--- src/rtl/seq_mac.sv ---
// seq_mac: radix-2 shift-add multiplier with optional accumulation.
// One multiplier bit is consumed per RUN cycle; the finished product is folded
// into the guarded accumulator on the edge that enters DONE, so out only moves
// in DONE, on acc_clear or on reset.
module seq_mac #(
    parameter int WIDTH  = 8,
    parameter int GUARD  = 4,
    parameter int SIGNED = 0
) (
    input  logic                      clk,
    input  logic                      reset,
    input  logic                      enable,
    input  logic                      start,
    input  logic                      mode,
    input  logic                      acc_clear,
    input  logic [WIDTH-1:0]          ina,
    input  logic [WIDTH-1:0]          inb,
    output logic                      busy,
    output logic                      done,
    output logic                      overflow,
    output logic [2*WIDTH+GUARD-1:0]  out
);
    localparam int PW = 2 * WIDTH;
    localparam int AW = PW + GUARD;
    localparam int CW = $clog2(WIDTH);

    typedef enum logic [1:0] {S_IDLE, S_RUN, S_DONE} state_t;

    state_t           r_state;
    logic [PW-1:0]    r_mcand;   // multiplicand, pre-shifted by the step count
    logic [WIDTH-1:0] r_mplier;  // multiplier, bit 0 is the current step's bit
    logic [PW-1:0]    r_pp;
    logic [CW-1:0]    r_cnt;
    logic             r_mode;
    logic [AW-1:0]    r_out;
    logic             r_busy;
    logic             r_done;
    logic             r_ovf;

    logic [PW-1:0]    w_a_ext;
    logic             w_last;
    logic             w_sub;
    logic [PW-1:0]    w_pp_next;
    logic [AW-1:0]    w_prod;
    logic [AW:0]      w_sum;
    logic             w_ovf;

    // Operand extension, one shift-add step, and the final accumulate/overflow.
    // The signed MSB step subtracts because the top multiplier bit weighs -2^(W-1).
    always_comb begin
        w_a_ext   = (SIGNED != 0) ? PW'($signed(ina)) : PW'(ina);
        w_last    = (r_cnt == CW'(WIDTH - 1));
        w_sub     = (SIGNED != 0) && w_last;
        w_pp_next = r_pp;
        if (r_mplier[0])
            w_pp_next = w_sub ? (r_pp - r_mcand) : (r_pp + r_mcand);
        w_prod    = (SIGNED != 0) ? AW'($signed(w_pp_next)) : AW'(w_pp_next);
        w_sum     = {1'b0, r_out} + {1'b0, w_prod};
        if (SIGNED != 0)
            w_ovf = (r_out[AW-1] == w_prod[AW-1]) && (w_sum[AW-1] != r_out[AW-1]);
        else
            w_ovf = w_sum[AW];
    end

    // Control FSM plus datapath registers; enable freezes everything, reset wins.
    always_ff @(posedge clk) begin
        if (reset) begin
            r_state  <= S_IDLE;
            r_mcand  <= '0;
            r_mplier <= '0;
            r_pp     <= '0;
            r_cnt    <= '0;
            r_mode   <= 1'b0;
            r_out    <= '0;
            r_busy   <= 1'b0;
            r_done   <= 1'b0;
            r_ovf    <= 1'b0;
        end else if (enable) begin
            case (r_state)
                S_RUN: begin
                    r_pp     <= w_pp_next;
                    r_mcand  <= r_mcand << 1;
                    r_mplier <= r_mplier >> 1;
                    r_cnt    <= r_cnt + CW'(1);
                    if (w_last) begin
                        r_state <= S_DONE;
                        r_busy  <= 1'b0;
                        r_done  <= 1'b1;
                        r_out   <= r_mode ? w_sum[AW-1:0] : w_prod;
                        if (r_mode && w_ovf)
                            r_ovf <= 1'b1;
                    end
                end
                default: begin
                    // IDLE and DONE both accept a clear and a new start;
                    // the clear lands first so a MAC started now begins from 0.
                    r_done <= 1'b0;
                    if (acc_clear) begin
                        r_out <= '0;
                        r_ovf <= 1'b0;
                    end
                    if (start) begin
                        r_state  <= S_RUN;
                        r_busy   <= 1'b1;
                        r_mcand  <= w_a_ext;
                        r_mplier <= inb;
                        r_mode   <= mode;
                        r_pp     <= '0;
                        r_cnt    <= '0;
                    end else begin
                        r_state  <= S_IDLE;
                        r_busy   <= 1'b0;
                    end
                end
            endcase
        end
    end

    assign busy     = r_busy;
    assign done     = r_done;
    assign overflow = r_ovf;
    assign out      = r_out;

endmodule

--- config.mk ---
export PLATFORM = ihp-sg13g2
export DESIGN_NAME = seq_mac
export DESIGN_NICKNAME = d
export VERILOG_FILES = /design/src/rtl/seq_mac.sv
export SDC_FILE = /design/constraint.sdc
export NUM_CORES = 1
export LEC_CHECK = 0
export BUFFER_PORTS_ARGS = -buffer_cell sg13g2_buf_2
export CAP_MARGIN = 10
export CORE_MARGIN = 25
export CORE_UTILIZATION = 35
export DETAILED_ROUTE_END_ITERATION = 10
export SYNTH_ARGS = -nofsm -noshare
export SYNTH_HDL_FRONTEND = slang
export SYNTH_SLANG_ARGS = --single-unit
--- constraint.sdc ---
create_clock -name clk -period 2.7 [get_ports clk]
set_clock_uncertainty 0.15 [all_clocks]
set_input_delay 0.54 -clock clk [delete_from_list [all_inputs] [get_ports clk]]
set_output_delay 0.54 -clock clk [all_outputs]
set_load 0.03 [all_outputs]
==> flow_summary.ini, run 1 <==
[run_status]
status = finished with violations
violations = max-fanout violations, negative setup slack

[power]
ir_drop_mv = 4.89
p_comb_share_pct = 5.5
p_sw_w = 0.000494
seq_power_share_pct = 48.7
intPower_w = 0.00233
switching_share_pct = 17.5
p_clk_share_pct = 45.8
leakagePower_nw = 1000
power_w = 0.00282
power_density_nw_per_um2 = 219

[hold_path]
min_from = r_mplier[6]$_SDFFE_PP0P_
hold_class = flop to flop
holdPathStages = 2
holdPathEnd = r_mplier[6]$_SDFFE_PP0P_

[timing]
hold_violations = 0
grt_setup_unrepaired = true
fin_tns_setup_ns = -1.97
min_period_ns = 3.00
max-slew-margin-rel_pct = 79.3
fin_crit_sh_pct = 111
max_freq_mhz = 333
report.final.slew_viol_count = 0
fin_ws_ns = -0.300
setup_violations = 9
worst_pin_slew_ns = 0.519
drv_fanout = 1

[final_layout]
final_cell_mix = buf_1, nor2_1, nand2_1
syn_to_final_growth_pct = 27.5
final_util_pct = 45.7
layout_commonest_cell = buf_1
antenna_cells = 0
num-nets-final = 1070
drive_gt1_share_pct = 11.8

[grt]
overflow = 0
track_usage_pct = 6.26
antenna_found_initial = 0
grt_pass1_vias = 5916
grt_max_degree = 17
grt_pass1_wl_mm = 35.6

[synth]
syn_avg_cell_area_um2 = 13.2
yosysSeqAreaShare_pct = 32.5
ys_top_cells_by_area = dfrbpq_1, nor2_1, nand2_1, a22oi_1, a21oi_1
ys_types = 40
ys_ff_latch = 67
synth_top_area_share_pct = 32.5
netlist_area_um2 = 10100
synth_cells = 768
ys_warn_count = 1
synthFlopType = dfrbpq_1
synth.largest_area_cell = dfrbpq_1

[place]
place_hpwl_mm = 17.0
place_ws_ns = -0.233
port_buffers = 44
globalplace.congestion = 0.475

[critical_path]
cp_data_required_time_ns = 2.70
r2r_end = overflow$_SDFFE_PP0P_
r2r-start = r_mplier[0]$_SDFFE_PP0P_
endpoint_kind = flop
path_class = flop to flop
crit_fanout = 8
r2r_setup_slack_ns = -0.30
start_kind = flop
timing.critical_path.arrival_ns = 3.00
r2r_cells = 18

[clocking]
cts_root_buffer = buf_8
cts_num_sinks = 67
worstSkewPairLatency_ns = 0.30
clkTransAtPathRegs_ns = 0.03
cts_hold_buf = 0
numCtsBuffers = 17
cts_tree = done
h-tree-depth = 4
cts.path.max_buffers = 2

[drt]
vias_per_cell = 5.62
vias = 5965
route.detailed.wl_per_inst_um = 21.0
drt-total-wl_mm = 22.2
drt-initial-drc-count = 295
drc_errors = 0
drtAntennaViolNets = 0
dr.pass1.iters = 4

[floorplanning]
initial_core_util_pct = 35.9
fp.dieH_um = 220
dieArea_um2 = 48400
taps = 0
ioPinCount = 45
rows = 44
fp.coreArea_um2 = 28200
die_x_um = 220

[flow_run]
maxCapViolCount = 0
==> what timing repair did <==
action	CTS	global route
setup buffers	25	28
gates resized for setup	12	18
endpoints found under the setup margin	9	14
pin swaps	16	65
==> registers in the layout, summed over array words and instances (netlist names) <==
signal	cells
r_mode	1
r_mplier	8
out	20
r_state	2
overflow	1
r_cnt	3
r_pp	16
r_mcand	16
==> cells in the mapped netlist (3+ instances only) <==
cell type	number
and4_1	4
nor2b_1	16
a221oi_1	18
a21o_1	18
a21oi_2	3
inv_1	27
nand2b_1	14
or2_1	9
a22oi_1	47
nand4_1	9
nor4_1	7
and3_1	7
buf_2	16
buf_8	4
nor4_2	7
buf_1	44
nand3b_1	3
mux2_1	9
nand3_1	35
nor2_1	99
buf_4	9
o21ai_1	51
dfrbpq_1	67
or4_1	3
xnor2_1	27
nor3_1	29
xor2_1	8
or3_1	8
nand2_1	84
and2_1	21
a21oi_1	53
==> final cells by class <==
class	instances	area, um^2
Clock buffer	19	764
Tie cell	67	486
Clock inverter	13	70.8
Inverter	28	154
Timing Repair Buffer	270	2110
Multi-Input combinational cell	597	6000
Fill cell	1806	15300
Sequential cell	67	3290
==> metrics by stage <==
step           instance area [um^2]  instances  hold slack, ns
6_report                      12900       1061           0.153
5_1_grt                       12900       1061           0.172
4_1_cts                       12700       1044           0.155
3_5_place_dp                  11600        987           0.147
3_3_place_gp                  11600        987           0.146
2_1_floorplan                 10600        834           0.134
==> per-layer routing <==
metal / part of all wire [%] / track usage [%] / wire length, um / vias to the layer above
Metal1: - / - / - / 3222
Metal2: 51 / 14.9 / 11400 / 2642
Metal3: 46 / 10.6 / 10300 / 101
Metal4: 2.7 / 0 / 601 / 0
Metal5: 0 / 0 / 0 / -
==> power by group through the flow <==
stage                     clock, W  sequential (W)  combinational, W
final                      0.00129         0.00137          0.000156
after detailed placement         0         0.00138          0.000152
after floorplan                  0         0.00138          0.000105
after global routing       0.00137         0.00137          0.000178
after CTS                  0.00132         0.00137          0.000154
after global placement           0         0.00138          0.000152
==> worst max-delay path by stage <==
stage	start	end	slack [ns]
after CTS	r_mcand[1]$_SDFFE_PP0P_	out[16]$_SDFFE_PP0P_	-0.21
after floorplan	r_mcand[1]$_SDFFE_PP0P_	out[16]$_SDFFE_PP0P_	-0.21
after detailed placement	r_mcand[1]$_SDFFE_PP0P_	overflow$_SDFFE_PP0P_	-0.23
after global routing	r_mcand[1]$_SDFFE_PP0P_	overflow$_SDFFE_PP0P_	-0.47
final	r_mplier[0]$_SDFFE_PP0P_	overflow$_SDFFE_PP0P_	-0.30
after global placement	r_pp[1]$_SDFFE_PP0P_	out[16]$_SDFFE_PP0P_	-0.18
==> worst max-delay path, stage by stage (launching register included) <==
cell and delay, ns:
dfrbpq_1 0.24, buf_2 0.15, nor2b_1 0.17, nand2_1 0.08, a221oi_1 0.18, nor4_2 0.08
buf_1 0.09, a221oi_1 0.20, o21ai_1 0.14, and4_1 0.16, nor4_2 0.16, nor3_2 0.12
buf_1 0.10, nor4_2 0.18, nor3_2 0.09, o21ai_1 0.12, or2_2 0.14, nand4_1 0.15
a221oi_1 0.17
==> cell families (layout without fill, tap and decap cells) <==
| logic type | Yosys count | in the layout | share of synthesized area, % |
|---|---|---|---|
| compound gates | 191 | 191 | 19.8 |
| xor+xnor | 35 | 35 | 5.03 |
| buf+inv | 103 | 330 | 9.25 |
| flops | 67 | 67 | 32.5 |
| mux | 10 | 10 | 1.81 |
| other cells | 1 | 67 | 0.0718 |
| simple gates | 361 | 361 | 31.5 |
No activity file was read; power rests on OpenSTA's default activity.
==> run 2, diff against run 1 <==
--- a/config.mk
+++ b/config.mk
@@ -7,6 +7,7 @@
 export LEC_CHECK = 0
 export BUFFER_PORTS_ARGS = -buffer_cell sg13g2_buf_2
 export CAP_MARGIN = 10
+export CORE_ASPECT_RATIO = 0.5
 export CORE_MARGIN = 25
 export CORE_UTILIZATION = 35
 export DETAILED_ROUTE_END_ITERATION = 10
==> run 2 against run 1 <==
Critical endpoint is now out[1]$_SDFFE_PP0P_. Worst hold slack barely moved. Critical path type unchanged. Core utilization rose by 1.4 points. Sequential share of layout area fell by 0.58 points. Clock power barely moved. Worst setup slack got worse by 0.078 ns. First-iteration DRC count rose by 63%. Largest cell class unchanged. Global-route usage rose by 0.12 points. The flow still finishes with violations (max-fanout violations, negative setup slack).
==> flow_summary.ini, run 2 (synthesized netlist as in run 1, its figures left out) <==
[run_status]
status = finished with violations
violations = max-fanout violations, negative setup slack

[place]
globalplace.congestion = 0.466
port_buffers = 44
place_hpwl_mm = 18.2
dpl_cell_area_um2 = 11700

[critical_path]
crit_top_cell = buf_1
crit_fanout = 7
worst_path_max_delay_cell = dfrbpq_2
cp_data_required_time_ns = 2.72
start_kind = flop
timing.critical_path.arrival_ns = 3.10
critical_path.max_stage_delay_ns = 0.18
endpoint_kind = flop
path_class = flop to flop

[floorplanning]
rows = 31
taps = 0
die_x_um = 290
dieArea_um2 = 49400
fp.coreArea_um2 = 28100
fp.dieH_um = 170
initial_core_util_pct = 36.0
ioPinCount = 45

[power]
intPower_w = 0.00232
switching_share_pct = 18.0
ir_drop_mv = 3.93
p_clk_share_pct = 45.7
seq_power_share_pct = 48.5
leakagePower_nw = 991
power_w = 0.00283
power_density_nw_per_um2 = 214
p_sw_w = 0.000508
p_comb_share_pct = 5.7

[final_layout]
syn_to_final_growth_pct = 30.8
regArea_um2 = 3300
final_util_pct = 47.1
design_area_um2 = 13200
layout_commonest_cell = buf_1
num-nets-final = 1107
drive_gt1_share_pct = 13.1
final_cell_mix = buf_1, nor2_1, nand2_1
n_fill_cell = 1721
multiInputGateArea_um2 = 6040
largest_reg_flops = 20
antenna_cells = 0

[flow_run]
maxCapViolCount = 0

[drt]
drt-total-wl_mm = 24.5
metal3_length_mm = 10.7
route.detailed.wl_per_inst_um = 22.4
metal4_length_mm = 1.12
drtAntennaViolNets = 0
wirelength_metal2_mm = 12.6
drt-initial-drc-count = 482
vias = 6389
vias_per_cell = 5.83
highest_layer = Metal5
drc_errors = 0
dr.pass1.iters = 5

[grt]
grt_max_degree = 17
overflow = 0
grt_pass1_vias = 5980
antenna_found_initial = 0
track_usage_pct = 6.37
grt_pass1_wl_mm = 37.4

[clocking]
numCtsBuffers = 17
cts.path.max_buffers = 2
h-tree-depth = 4
cts_hold_buf = 0
clkTransAtPathRegs_ns = 0.03
cts_num_sinks = 67
worstSkewPairLatency_ns = 0.30
cts_root_buffer = buf_8
cts_tree = done

[timing]
setup_violations = 13
max_freq_mhz = 325
fin_ws_ns = -0.378
worst_pin_slew_ns = 0.519
grt_setup_unrepaired = true
min_period_ns = 3.08
max-slew-margin-rel_pct = 79.3
report.final.slew_viol_count = 0
drv_fanout = 1
fin_crit_sh_pct = 114
hold_violations = 0

[hold_path]
hold_class = flop to flop
## run 2: final cells by class
cell class                      instances  share of cell area (%)
Clock buffer                           17                    5.67
Clock inverter                         13                   0.535
Inverter                               28                    1.17
Multi-Input combinational cell        597                    45.7
Sequential cell                        67                    25.0
Tie cell                               67                    3.68
Timing Repair Buffer                  307                    18.3
## run 2: through the flow
step	TNS (ns)	std cells	hold slack, ns	setup WS, ns
CTS	-1.87	1041	0.155	-0.254
finish	-2.75	1096	0.153	-0.378
global route	-5.46	1096	0.169	-0.577
floorplan	-0.890	834	0.134	-0.211
detailed placement	-2.02	995	0.147	-0.338
global placement	-1.64	995	0.145	-0.268
## run 2: routing by layer
metal   up-vias  GRT usage, %
Metal5        -             0
Metal4        5             0
Metal3      219          10.1
Metal2     2857          16.0
Metal1     3308             -
## run 2: what timing repair did
item,CTS,global route
endpoints found under the setup margin,12,13
resized for setup,12,40
pin swaps,29,71
endpoints found under the hold margin,0,0
setup buffers,18,58
## run 2: final timing paths
check	cells past startpoint	startpoint	endpoint	slack, ns
setup / recovery	36	r_mcand[0]$_SDFFE_PP0P_	out[1]$_SDFFE_PP0P_	-0.38
hold / removal	2	r_mplier[2]$_SDFFE_PP0P_	r_mplier[2]$_SDFFE_PP0P_	0.15
setup reg to reg	36	r_mcand[0]$_SDFFE_PP0P_	out[1]$_SDFFE_PP0P_	-0.38
hold reg to reg	2	r_mplier[2]$_SDFFE_PP0P_	r_mplier[2]$_SDFFE_PP0P_	0.15
## run 2: power groups by stage
stage	clock [W]	combinational, W	sequential [W]
6_report	0.00129	0.000162	0.00137
5_1_grt	0.00136	0.000183	0.00137
4_1_cts	0.00131	0.000155	0.00137
3_5_place_dp	0	0.000154	0.00138
3_3_place_gp	0	0.000151	0.00138
2_1_floorplan	0	0.000105	0.00138
## run 2: worst max-delay path: cells and delay by family (launching register included)
family                    cells  cell delay (ns)
buffers and inverters        30             2.09
DFF                           1             0.18
and+or+nand+nor               2             0.12
AOI/OAI and AO/OA             1             0.07
xor gates and xnor gates      2             0.23
muxes                         1             0.15
